$ cat src/rtl/vga_term_writer.sv
// Byte-stream terminal front end for the VGA text buffer: decodes ASCII and control
// codes into single-cycle character-buffer writes and keeps the on-screen cursor.
module vga_term_writer #(
    parameter int COLS = 80,
    parameter int ROWS = 60
) (
    input  logic        clk,
    input  logic        rst,
    input  logic [7:0]  rx_data,
    input  logic        rx_valid,
    output logic        rx_ready,
    output logic [12:0] ascii_address,
    output logic [7:0]  ascii_data,
    output logic        ascii_wr_en,
    output logic [12:0] cursor,
    output logic        busy
);

    localparam int CW = (COLS > 1) ? $clog2(COLS) : 1;
    localparam int RW = (ROWS > 1) ? $clog2(ROWS) : 1;
    localparam logic [CW-1:0] COL_LAST    = CW'(COLS - 1);
    localparam logic [RW-1:0] ROW_LAST    = RW'(ROWS - 1);
    localparam logic [12:0]   COLS_A      = 13'(COLS);
    localparam logic [12:0]   LINE_LAST   = 13'(COLS - 1);
    localparam logic [12:0]   SCREEN_LAST = 13'(COLS * ROWS - 1);

    typedef enum logic [1:0] {CLEAR, IDLE, WRITE, LINECLR} state_t;

    state_t        state, state_d;
    logic [CW-1:0] col, col_d;
    logic [RW-1:0] row, row_d;
    logic [12:0]   row_base, base_d;
    logic [12:0]   clr_ptr, ptr_d;
    logic [7:0]    wr_byte, byte_d;
    logic          wr_adv, adv_d;
    logic [12:0]   addr_d, cursor_d;
    logic [7:0]    data_d;
    logic          we_d, ready_d, busy_d;
    logic          accept;
    logic [RW-1:0] row_inc;
    logic [12:0]   base_inc;

    assign accept = rx_valid && rx_ready;

    // Row advance wraps to the top of the screen instead of scrolling.
    assign row_inc  = (row == ROW_LAST) ? '0 : row + 1'b1;
    assign base_inc = (row == ROW_LAST) ? '0 : row_base + COLS_A;

    always_comb begin
        state_d = state;
        col_d   = col;
        row_d   = row;
        base_d  = row_base;
        ptr_d   = clr_ptr;
        byte_d  = wr_byte;
        adv_d   = wr_adv;
        we_d    = 1'b0;
        addr_d  = ascii_address;
        data_d  = ascii_data;
        case (state)
            CLEAR: begin
                we_d   = 1'b1;
                addr_d = clr_ptr;
                data_d = 8'h00;
                if (clr_ptr == SCREEN_LAST) begin
                    state_d = IDLE;
                    col_d   = '0;
                    row_d   = '0;
                    base_d  = '0;
                end else begin
                    ptr_d = clr_ptr + 13'd1;
                end
            end
            IDLE: begin
                if (accept) begin
                    if (rx_data >= 8'h20 && rx_data <= 8'h7E) begin
                        byte_d  = rx_data;
                        adv_d   = 1'b1;
                        state_d = WRITE;
                    end else if (rx_data == 8'h0A) begin
                        col_d   = '0;
                        row_d   = row_inc;
                        base_d  = base_inc;
                        ptr_d   = '0;
                        state_d = LINECLR;
                    end else if (rx_data == 8'h0D) begin
                        col_d = '0;
                    end else if (rx_data == 8'h08) begin
                        // Backspace erases in place and never leaves the current row.
                        if (col != '0) begin
                            col_d   = col - 1'b1;
                            byte_d  = 8'h00;
                            adv_d   = 1'b0;
                            state_d = WRITE;
                        end
                    end else if (rx_data == 8'h0C) begin
                        col_d   = '0;
                        row_d   = '0;
                        base_d  = '0;
                        ptr_d   = '0;
                        state_d = CLEAR;
                    end
                end
            end
            WRITE: begin
                we_d    = 1'b1;
                addr_d  = cursor;
                data_d  = wr_byte;
                state_d = IDLE;
                if (wr_adv) begin
                    if (col == COL_LAST) begin
                        col_d   = '0;
                        row_d   = row_inc;
                        base_d  = base_inc;
                        ptr_d   = '0;
                        state_d = LINECLR;
                    end else begin
                        col_d = col + 1'b1;
                    end
                end
            end
            LINECLR: begin
                we_d   = 1'b1;
                addr_d = row_base + clr_ptr;
                data_d = 8'h00;
                if (clr_ptr == LINE_LAST) begin
                    state_d = IDLE;
                end else begin
                    ptr_d = clr_ptr + 13'd1;
                end
            end
            default: state_d = CLEAR;
        endcase
        cursor_d = base_d + 13'(col_d);
        // Ready reopens one cycle after a clear's final write has left the output register.
        ready_d  = (state_d == IDLE) && !accept && (state != CLEAR) && (state != LINECLR);
        busy_d   = (state_d == CLEAR) || (state_d == LINECLR) ||
                   (state == CLEAR) || (state == LINECLR);
    end

    always_ff @(posedge clk or posedge rst) begin
        if (rst) begin
            state         <= CLEAR;
            col           <= '0;
            row           <= '0;
            row_base      <= '0;
            clr_ptr       <= '0;
            wr_byte       <= '0;
            wr_adv        <= 1'b0;
            rx_ready      <= 1'b0;
            ascii_address <= '0;
            ascii_data    <= '0;
            ascii_wr_en   <= 1'b0;
            cursor        <= '0;
            busy          <= 1'b0;
        end else begin
            state         <= state_d;
            col           <= col_d;
            row           <= row_d;
            row_base      <= base_d;
            clr_ptr       <= ptr_d;
            wr_byte       <= byte_d;
            wr_adv        <= adv_d;
            rx_ready      <= ready_d;
            ascii_address <= addr_d;
            ascii_data    <= data_d;
            ascii_wr_en   <= we_d;
            cursor        <= cursor_d;
            busy          <= busy_d;
        end
    end

endmodule

$ cat config.mk
export PLATFORM = ihp-sg13g2
export DESIGN_NAME = vga_term_writer
export DESIGN_NICKNAME = d
export VERILOG_FILES = /design/src/rtl/vga_term_writer.sv
export SDC_FILE = /design/constraint.sdc
export NUM_CORES = 1
export LEC_CHECK = 0
export BUFFER_PORTS_ARGS = -buffer_cell sg13g2_buf_2
export CORE_MARGIN = 35
export CORE_UTILIZATION = 60
export CTS_BUF_LIST = sg13g2_buf_4 sg13g2_buf_8 sg13g2_buf_16
export CTS_CLUSTER_DIAMETER = 40
export DETAILED_ROUTE_END_ITERATION = 10
export HOLD_SLACK_MARGIN = 0.1
export PLACE_DENSITY_LB_ADDON = 0.2
export SYNTH_ARGS = -nofsm -noshare
export SYNTH_HDL_FRONTEND = slang
export SYNTH_SLANG_ARGS = --single-unit
$ cat constraint.sdc
create_clock -name clk -period 3 [get_ports clk]
set_clock_uncertainty 0.05 [all_clocks]
set_input_delay 0.15 -clock clk [delete_from_list [all_inputs] [get_ports clk]]
set_output_delay 0.15 -clock clk [all_outputs]
set_load 0.05 [all_outputs]
==> impl_metrics.py, run 1 <==
metrics = {
    "die": {
        "dieWidth_um": 195,
        "num_rows": 32,
        "top_level_ports": 48,
        "dieArea_um2": 38000,
        "die-height_um": 195,
        "count_of_inserted_tapcells": 0,
        "floorplan.core_area_um2": 15000,
        "floorplan.initialDensity_pct": 62.2,
    },
    "final_layout": {
        "layout.filler_cells": 668,
        "final_common_cell": "dfrbpq_1",
        "design.final.nets": 678,
        "layout_common_cells": "dfrbpq_1 (85), inv_1 (62), o21ai_1 (52)",
        "layout-drive-gt1-share_pct": 11.2,
        "antenna_cells": 0,
        "final-instance-count-excl-fill": 676,
        "area_growth_pct": 14.0,
    },
    "yosys": {
        "syn_avg_cell_area_um2": 15.9,
        "library_cell_occupying_the_most_area_in_the_post_synthesis_netlist": "dfrbpq_1",
        "synth-main-ff-cell": "dfrbpq_1",
        "yosys_warnings": 1,
        "synth_cell_types": 37,
        "synth_top_area_share_pct": 44.5,
        "mappedNetlistArea_um2": 9350,
        "post_synthesis_cells": 588,
        "synth-seq-area-share_pct": 44.5,
        "synth.top_cells.by_area": "dfrbpq_1 (45%), xnor2_1 (5.9%), o21ai_1 (5.0%)",
        "post_syn_nets": 599,
        "synth.ff_latch_count": 85,
    },
    "routing": {
        "initial_detailed_routing_violation_count": 200,
        "avgViaCountPerCell": 6.64,
        "detailroute.via_count": 4492,
        "drc": 0,
        "final_antenna_net_count": 0,
        "drt_pass1_iterations": 4,
        "average_wire_per_standard_cell_um": 27.9,
        "drt-total-wl_um": 18900,
    },
    "global_routing": {
        "first_pass_grt_wire_length_um": 30000,
        "grt_overflow_total": 0,
        "globalRouteTotalUtil_pct": 6.59,
        "antenna_found_initial": 0,
        "pin_count_of_the_biggest_net_entering_global_routing": 17,
        "via_count_of_the_first_global_routing_pass": 4579,
    },
    "min_path": {
        "holdCritPathClass": "reg -> reg",
        "worstHoldStart": "wr_byte[6]",
    },
    "worst_setup_path": {
        "worst_setup_path_startpoint": "rx_data[5]",
        "crit_path_top_delay_cell": "dlygate4sd3_1",
        "critical_path.n_buffers_inverters": 3,
        "critPathArrivalTime_ns": 2.99,
        "critPathRequiredTime_ns": 3.29,
        "beginning_of_the_worst_register_to_register_path": "col[0]",
        "cp_top_family": "compound AO/OA/AOI/OAI gates",
        "timing.critical_path.fanout_max": 7,
        "worstSetupStartpointType": "primary input",
        "critPathKind": "in -> reg",
        "highest_cell_delay_on_the_worst_timing_path_ns": 0.37,
        "capturing_element_type_of_the_critical_path": "flip-flop",
        "critical-path-top-cell-by-count": "o21ai_1",
        "worstPathCellList": "dlygate4sd3_1 -> buf_2 -> nor4_2 -> nand3_1 -> o21ai_1 -> o21ai_1 -> a221oi_1 -> buf_1 -> o21ai_1 -> a21oi_2 -> a22oi_1 -> a221oi_1 -> o21ai_1 -> and3_2 -> xnor2_1",
    },
    "timing": {
        "hold_violations": 0,
        "timing.final.crit_share_pct": 89.9,
        "finalMaxSlewViolations": 0,
        "timing.setup.tns_ns": 0,
        "max_slew.worst_pin.slew_ns": 0.341,
        "layout_min_cycle_time_ns": 2.70,
        "maxClockFrequency_mhz": 371,
        "rsz0062_at_grt": "false",
        "report.final.setup_viol": 0,
        "max-slew-margin-rel_pct": 86.4,
        "fanout_violations": 1,
    },
    "clock_network": {
        "clk_path_buf_depth": 2,
        "h-tree-depth": 4,
        "clock_latency_ns": 0.46,
        "tritoncts": "built",
        "post_cts_resize_count": 0,
        "cts_inserted_buffers": 17,
        "cts_hold_buffers": 17,
        "post_cts.repair.setup_buffers": 0,
        "cts_root_buf": "buf_4",
        "clock-sinks": 85,
        "cts.reportedPaths.clkPinSlew_ns": 0.04,
    },
    "run_status": {
        "run_status": "finished, violations left",
        "failed_checks": "fanout limit",
    },
    "pwr": {
        "worst_ir_drop_vdd_uv": 3870,
        "powerDensity_nw_per_um2": 255,
        "total_leakage_power_nw": 352,
    },
    "place": {
        "placedCellCount": 631,
        "finalWeightedCongestion": 0.509,
        "place.detailed.hpwl_um": 14400,
        "port_buffers": 46,
    },
    "run": {
        "timing.max_cap.violations": 0,
    },
}
## metal layers
layer	part of all wire (%)	up-vias	routed length, um	GRT usage (%)
Metal2	51	2101	9710	16.3
Metal1	-	2263	-	-
Metal5	0	-	0	0
Metal3	44	128	8370	10.4
Metal4	4.1	0	780	0.247
## final cells by class
class                           instances  area (um^2)  area share (%)
Sequential cell                        85         4160            39.1
Inverter                               51          278            2.60
Timing Repair Buffer                  101          971            9.11
Clock inverter                         11         59.9           0.562
Tie cell                                1         7.26          0.0681
Multi-Input combinational cell        410         4440            41.6
Clock buffer                           17          740            6.95
## tightest hold or removal path: stages, from the launching register on
cell and delay [ns]:
dfrbpq_1 0.18, nand2_1 0.04, o21ai_1 0.04
## cells by family (layout without fill, tap and decap cells)
group           Yosys count  after routing  share of synthesized area (%)
xor+xnor                 51             51                           7.92
compound gates          133            133                           14.6
buf+inv                  92            180                           7.90
other cells               1              1                         0.0776
mux                      13             13                           4.45
flops                    85             85                           44.5
simple gates            213            213                           20.5
## cells in the mapped netlist (3+ instances only)
| master | instances |
|---|---|
| dfrbpq_1 | 85 |
| o21ai_1 | 52 |
| inv_1 | 51 |
| nand2_1 | 49 |
| nor2_1 | 49 |
| xnor2_1 | 38 |
| a21oi_1 | 34 |
| a22oi_1 | 22 |
| nand3_1 | 21 |
| buf_1 | 19 |
| a221oi_1 | 14 |
| nor3_1 | 14 |
| and2_1 | 13 |
| xor2_1 | 13 |
| buf_2 | 11 |
| nand2b_1 | 10 |
| mux4_1 | 9 |
| or2_1 | 9 |
| nor2b_1 | 8 |
| a21o_1 | 7 |
| and3_1 | 7 |
| buf_8 | 7 |
| or3_1 | 7 |
| nor4_1 | 6 |
| nand4_1 | 5 |
| and4_1 | 4 |
| buf_4 | 4 |
| mux2_1 | 4 |
| nor3_2 | 4 |
| a21oi_2 | 3 |
## state kept, by name, indices dropped and copies added, names as in the netlist
name / flops
ascii_address: 13
clr_ptr: 13
cursor: 13
row_base: 13
ascii_data: 7
col: 7
wr_byte: 7
row: 6
state: 2
ascii_wr_en: 1
busy: 1
rx_ready: 1
wr_adv: 1
## where the power goes
group	internal (mW)	switching [mW]
registers	1.48	0
clock network	0.825	0.371
logic	0.0167	0.0280
total	2.32	0.399
## path summary, 6_finish.rpt
check	slack [ns]	cells after the start	end
worst max-delay path	0.30	15	cursor[10]
worst min-delay path	0.25	2	wr_byte[6]
worst max register to register	0.31	13	cursor[10]
worst min register to register	0.25	2	wr_byte[6]
max in group asynchronous	1.80	6	clr_ptr[0]
min in group asynchronous	0.34	3	row_base[5]
## per-stage QoR
| stage | instance area (um^2) | power [mW] | hold WS [ns] | utilization [%] | setup WS (ns) |
|---|---|---|---|---|---|
| finish | 10700 | 2.72 | 0.247 | 70.9 | 0.302 |
| global route | 10700 | 2.78 | 0.263 | 70.9 | 0.0634 |
| CTS | 10700 | 2.74 | 0.241 | 70.9 | 0.340 |
| detailed placement | 9580 | 1.53 | 0.231 | 63.7 | 0.309 |
| global placement | 9580 | 1.53 | 0.231 | 63.7 | 0.427 |
| floorplan | 9350 | 1.52 | 0.205 | - | 0.767 |
Power figures use the tool's default switching activity.
==> run 2, diff against run 1 <==
- CORE_UTILIZATION: 60 -> 65
- clock period: 3 -> 3.3 ns (I/O delays scaled with it)
==> impl_metrics.py, run 2 (same netlist as run 1, synthesis figures left out) <==
metrics = {
    "final_layout": {
        "layout-drive-gt1-share_pct": 11.4,
        "final_cell_area_um2": 10600,
        "final-instance-count-excl-fill": 673,
        "layout.filler_cells": 563,
        "design.final.nets": 675,
        "antenna_cells": 0,
        "fin_util_pct": 78.5,
        "layout_common_cells": "dfrbpq_1 (85), inv_1 (62), o21ai_1 (52)",
        "area_growth_pct": 13.8,
        "final_common_cell": "dfrbpq_1",
    },
    "timing": {
        "hold_violations": 0,
        "report.final.setup_viol": 0,
        "max_slew.worst_pin.slew_ns": 0.592,
        "finalMaxSlewViolations": 0,
        "max-slew-margin-rel_pct": 76.4,
        "timing.setup.tns_ns": 0,
        "rsz0062_at_grt": "false",
        "fanout_violations": 1,
        "maxClockFrequency_mhz": 351,
        "layout_min_cycle_time_ns": 2.85,
        "timing.final.crit_share_pct": 86.3,
    },
    "run_status": {
        "run_status": "finished, violations left",
        "failed_checks": "fanout limit",
    },
    "clock_network": {
        "clock-sinks": 85,
        "cts_inserted_buffers": 17,
        "post_cts_resize_count": 0,
        "cts_root_buf": "buf_4",
        "h-tree-depth": 4,
        "clock_latency_ns": 0.47,
        "tritoncts": "built",
        "cts.reportedPaths.clkPinSlew_ns": 0.04,
        "clk_path_buf_depth": 2,
    },
    "worst_setup_path": {
        "critPathRequiredTime_ns": 3.59,
        "timing.critical_path.fanout_max": 8,
        "critPathArrivalTime_ns": 3.14,
        "critPathKind": "reg -> reg",
        "capturing_element_type_of_the_critical_path": "flip-flop",
        "worstSetupStartpointType": "flip-flop",
    },
    "routing": {
        "routed_length_on_metal2_um": 9690,
        "drt-total-wl_um": 18900,
        "initial_detailed_routing_violation_count": 250,
        "average_wire_per_standard_cell_um": 28.1,
        "drt_pass1_iterations": 4,
        "top_signal_layer_used": "Metal5",
        "metal3WireLength_um": 8200,
        "detailroute.via_count": 4524,
        "final_antenna_net_count": 0,
        "avgViaCountPerCell": 6.72,
        "wl_metal4_um": 1020,
        "drc": 0,
    },
    "place": {
        "port_buffers": 46,
        "dp_area_um2": 9560,
        "place.detailed.hpwl_um": 14300,
        "placedCellCount": 628,
        "finalWeightedCongestion": 0.487,
    },
    "run": {
        "timing.max_cap.violations": 0,
    },
    "die": {
        "floorplan.initialDensity_pct": 69.0,
        "count_of_inserted_tapcells": 0,
        "dieWidth_um": 190,
        "dieArea_um2": 36100,
        "top_level_ports": 48,
        "die-height_um": 190,
        "floorplan.core_area_um2": 13600,
        "num_rows": 30,
    },
    "global_routing": {
        "grt_overflow_total": 0,
        "first_pass_grt_wire_length_um": 30000,
        "via_count_of_the_first_global_routing_pass": 4389,
        "pin_count_of_the_biggest_net_entering_global_routing": 17,
        "antenna_found_initial": 0,
        "globalRouteTotalUtil_pct": 7.06,
    },
    "pwr": {
        "powerDensity_nw_per_um2": 232,
        "total_leakage_power_nw": 258,
        "worst_ir_drop_vdd_uv": 9710,
    },
    "min_path": {
        "holdCritPathClass": "reg -> reg",
    },
}
==> run 2: cell count changes in the layout (fill, tap and decap cells not counted) <==
cell and change:
buf_1 -4, buf_2 +1
==> run 2: critical path, cell delays in order (launching register included) <==
cell and delay, ns:
dfrbpq_1 0.20, buf_1 0.15, and4_1 0.23, nand2_1 0.13, or3_1 0.21, and2_1 0.13, or2_1 0.21, a22oi_1 0.26
xnor2_1 0.17, nor3_2 0.12, a221oi_1 0.15, o21ai_1 0.38, and3_2 0.26, xnor2_1 0.09
==> run 2: metrics by stage <==
step	worst slack, ns	total power [mW]	hold WS [ns]
after global routing	0.253	2.52	0.254
after detailed placement	0.476	1.39	0.232
final	0.451	2.47	0.250
after global placement	0.596	1.39	0.223
after floorplan	1.07	1.38	0.212
after CTS	0.466	2.48	0.242
==> run 2: timing repair <==
item                                   in CTS  in global routing
hold buffers                               17                  0
endpoints found under the hold margin      15                  0
setup buffers                               0                  0
==> run 2: final timing paths <==
path	startpoint	end	slack (ns)	depth (start not counted)
max	col[0]	cursor[10]	0.45	13
min	wr_byte[6]	wr_byte[6]	0.25	2
max reg2reg	col[0]	cursor[10]	0.45	13
min reg2reg	wr_byte[6]	wr_byte[6]	0.25	2
max in group asynchronous	rst	cursor[2]	1.94	7
min in group asynchronous	rst	rx_ready	0.35	3
==> run 2: power breakdown <==
group,internal [mW],switching [mW]
combinational,0.0151,0.0242
sequential,1.34,0
clock,0.752,0.331
==> run 2: final cells by class <==
class                      instances  area [um^2]  area share (%)
multi-input combinational        410         4440            41.7
sequential                        85         4160            39.1
timing repair buffer              98          951            8.94
clock buffer                      17          740            6.96
inverter                          51          278            2.61
clock inverter                    11         59.9           0.563
tie                                1         7.26          0.0682
==> run 2: metal layers <==
layer / GRT usage [%] / vias to the layer above
Metal1: - / 2255
Metal2: 17.9 / 2100
Metal3: 10.8 / 167
Metal4: 0.347 / 2
Metal5: 0 / -
==> run 3, diff against run 2 <==
- ABC_AREA: default -> 1
- CORE_UTILIZATION: 65 -> 64
- clock period: 3.3 -> 3.55 ns (I/O delays scaled with it)
==> impl_metrics.py, run 3 <==
metrics = {
    "yosys": {
        "synth.top_cells.by_count": "nand2_1 (105), inv_1 (97), dfrbpq_1 (85)",
        "synth.top_cells.by_area": "dfrbpq_1 (47%), nand2_1 (8.6%), inv_1 (6.0%)",
        "synth-main-ff-cell": "dfrbpq_1",
        "synth_top_area_share_pct": 47.1,
        "post_synthesis_cells": 633,
        "library_cell_occupying_the_most_area_in_the_post_synthesis_netlist": "dfrbpq_1",
        "synth_cell_types": 35,
        "post_syn_nets": 644,
        "yosys_warnings": 1,
        "synth.ff_latch_count": 85,
        "syn_avg_cell_area_um2": 14.0,
        "synth-seq-area-share_pct": 47.1,
        "synth.most_common_cell": "nand2_1",
        "mappedNetlistArea_um2": 8840,
    },
    "die": {
        "count_of_inserted_tapcells": 0,
        "floorplan.initialDensity_pct": 66.5,
        "die-height_um": 188,
        "dieWidth_um": 188,
        "num_rows": 30,
        "top_level_ports": 48,
        "dieArea_um2": 35200,
        "floorplan.core_area_um2": 13300,
    },
    "clock_network": {
        "clock_latency_ns": 0.45,
        "clock-sinks": 85,
        "cts.reportedPaths.clkPinSlew_ns": 0.04,
        "cts_root_buf": "buf_4",
        "post_cts_resize_count": 0,
        "cts_inserted_buffers": 17,
        "clk_path_buf_depth": 2,
        "tritoncts": "built",
        "h-tree-depth": 4,
    },
    "routing": {
        "final_antenna_net_count": 0,
        "avgViaCountPerCell": 6.44,
        "initial_detailed_routing_violation_count": 305,
        "detailroute.via_count": 4673,
        "average_wire_per_standard_cell_um": 26.6,
        "drc": 0,
        "drt_pass1_iterations": 4,
        "drt-total-wl_um": 19300,
    },
    "timing": {
        "max_slew.worst_pin.slew_ns": 0.367,
        "fanout_violations": 1,
        "hold_violations": 0,
        "maxClockFrequency_mhz": 375,
        "finalWorstSetupSlack_ns": 0.885,
        "report.final.setup_viol": 0,
        "timing.final.crit_share_pct": 75.1,
        "layout_min_cycle_time_ns": 2.66,
        "rsz0062_at_grt": "false",
        "max-slew-margin-rel_pct": 85.4,
        "finalMaxSlewViolations": 0,
        "timing.setup.tns_ns": 0,
    },
    "final_layout": {
        "fin_util_pct": 77.1,
        "design.final.nets": 728,
        "ff_latch_area_um2": 4160,
        "layout.filler_cells": 549,
        "final_common_cell": "inv_1",
        "layout-drive-gt1-share_pct": 13.2,
        "antenna_cells": 0,
        "multi_input_logic_area_um2": 3890,
        "layout_common_cells": "inv_1 (108), nand2_1 (105), dfrbpq_1 (85)",
        "area_growth_pct": 15.8,
    },
    "global_routing": {
        "via_count_of_the_first_global_routing_pass": 4580,
        "pin_count_of_the_biggest_net_entering_global_routing": 17,
        "first_pass_grt_wire_length_um": 30400,
        "antenna_found_initial": 0,
        "grt_overflow_total": 0,
        "globalRouteTotalUtil_pct": 7.29,
    },
    "place": {
        "pre_cts_slack_ns": 1.03,
        "place.detailed.hpwl_um": 14200,
        "finalWeightedCongestion": 0.492,
        "port_buffers": 46,
    },
    "min_path": {
        "holdCritPathClass": "reg -> reg",
    },
    "run_status": {
        "failed_checks": "fanout limit",
        "run_status": "finished, violations left",
    },
    "worst_setup_path": {
        "reg2reg_slack_ns": 0.89,
        "critPathKind": "reg -> reg",
        "worstSetupStartpointType": "flip-flop",
        "critPathRequiredTime_ns": 3.84,
        "timing.critical_path.fanout_max": 8,
        "critPathArrivalTime_ns": 2.95,
        "capturing_element_type_of_the_critical_path": "flip-flop",
    },
    "run": {
        "timing.max_cap.violations": 0,
    },
    "pwr": {
        "powerDensity_nw_per_um2": 222,
        "total_leakage_power_nw": 267,
        "worst_ir_drop_vdd_uv": 5210,
    },
}
==> run 3: cell types whose count changed after synthesis, sizes merged, moves of 9 or more <==
cell   before  now
a22oi      22   13
buf        41   18
o21ai      52   42
mux4        9    0
nand3      21   32
nand2      49  116
nor2       50   77
xnor2      38   11
inv        51  103
==> run 3: path summary, 6_finish.rpt <==
check                      startpoint          to  cells after the start
max                          state[0]  cursor[12]                     17
min                        wr_byte[0]  wr_byte[0]                      2
max reg2reg                  state[0]  cursor[12]                     17
min reg2reg                wr_byte[0]  wr_byte[0]                      2
max in group asynchronous         rst  clr_ptr[1]                      7
min in group asynchronous         rst      col[5]                      4
==> run 3: critical path, cell delays in order, from the launching register on <==
cell	delay, ns
dfrbpq_1	0.25
buf_1	0.21
nor2_2	0.09
buf_1	0.17
nand2_1	0.15
nand2_2	0.08
nor2_2	0.12
nand3_1	0.34
o21ai_1	0.24
xnor2_1	0.15
nand3_1	0.15
nand2_2	0.05
nand2_2	0.08
nand2_2	0.05
nand3_1	0.14
nor2b_2	0.09
nand3_1	0.08
nand2_1	0.05
==> run 3: cells by family (layout without fill, tap and decap cells) <==
| family | after synthesis | after routing | share of synthesized area [%] |
|---|---|---|---|
| AND/OR/NAND/NOR | 291 | 291 | 27.5 |
| buffers and inverters | 121 | 214 | 8.75 |
| AO/OA/AOI/OAI | 118 | 118 | 13.8 |
| flip-flops | 85 | 85 | 47.1 |
| XOR/XNOR | 17 | 17 | 2.79 |
| other | 1 | 1 | 0.0821 |
==> run 3: cell type report <==
type / count / share of cell area (%)
timing repair buffer: 83 / 7.76
clock buffer: 17 / 7.23
multi-input combinational: 426 / 38.0
sequential: 85 / 40.7
clock inverter: 11 / 0.585
inverter: 103 / 5.65
tie: 1 / 0.0709
==> run 3: metrics by stage <==
step / power, mW / instance area (um^2) / std cells / hold WS [ns]
2_1_floorplan: 1.26 / 8840 / 633 / 0.218
3_3_place_gp: 1.27 / 9240 / 686 / 0.226
3_5_place_dp: 1.27 / 9240 / 686 / 0.229
4_1_cts: 2.29 / 10200 / 726 / 0.236
5_1_grt: 2.32 / 10200 / 726 / 0.247
6_report: 2.27 / 10200 / 726 / 0.239
==> run 3: what timing repair did <==
action	4_1_cts	5_1_grt
setup buffers	0	0
hold endpoints to repair	24	0
hold buffers	12	0
==> run 3: layer usage <==
layer	wire length [um]	track usage (%)	up-vias
Metal1	-	-	2291
Metal2	9680	18.7	2123
Metal3	8060	11.0	251
Metal4	1470	0.279	8
Metal5	66	0	-
==> run 3: power breakdown <==
group / internal, mW / switching [mW]
logic: 0.0138 / 0.0213
clock network: 0.697 / 0.310
registers: 1.23 / 0
total: 1.94 / 0.331
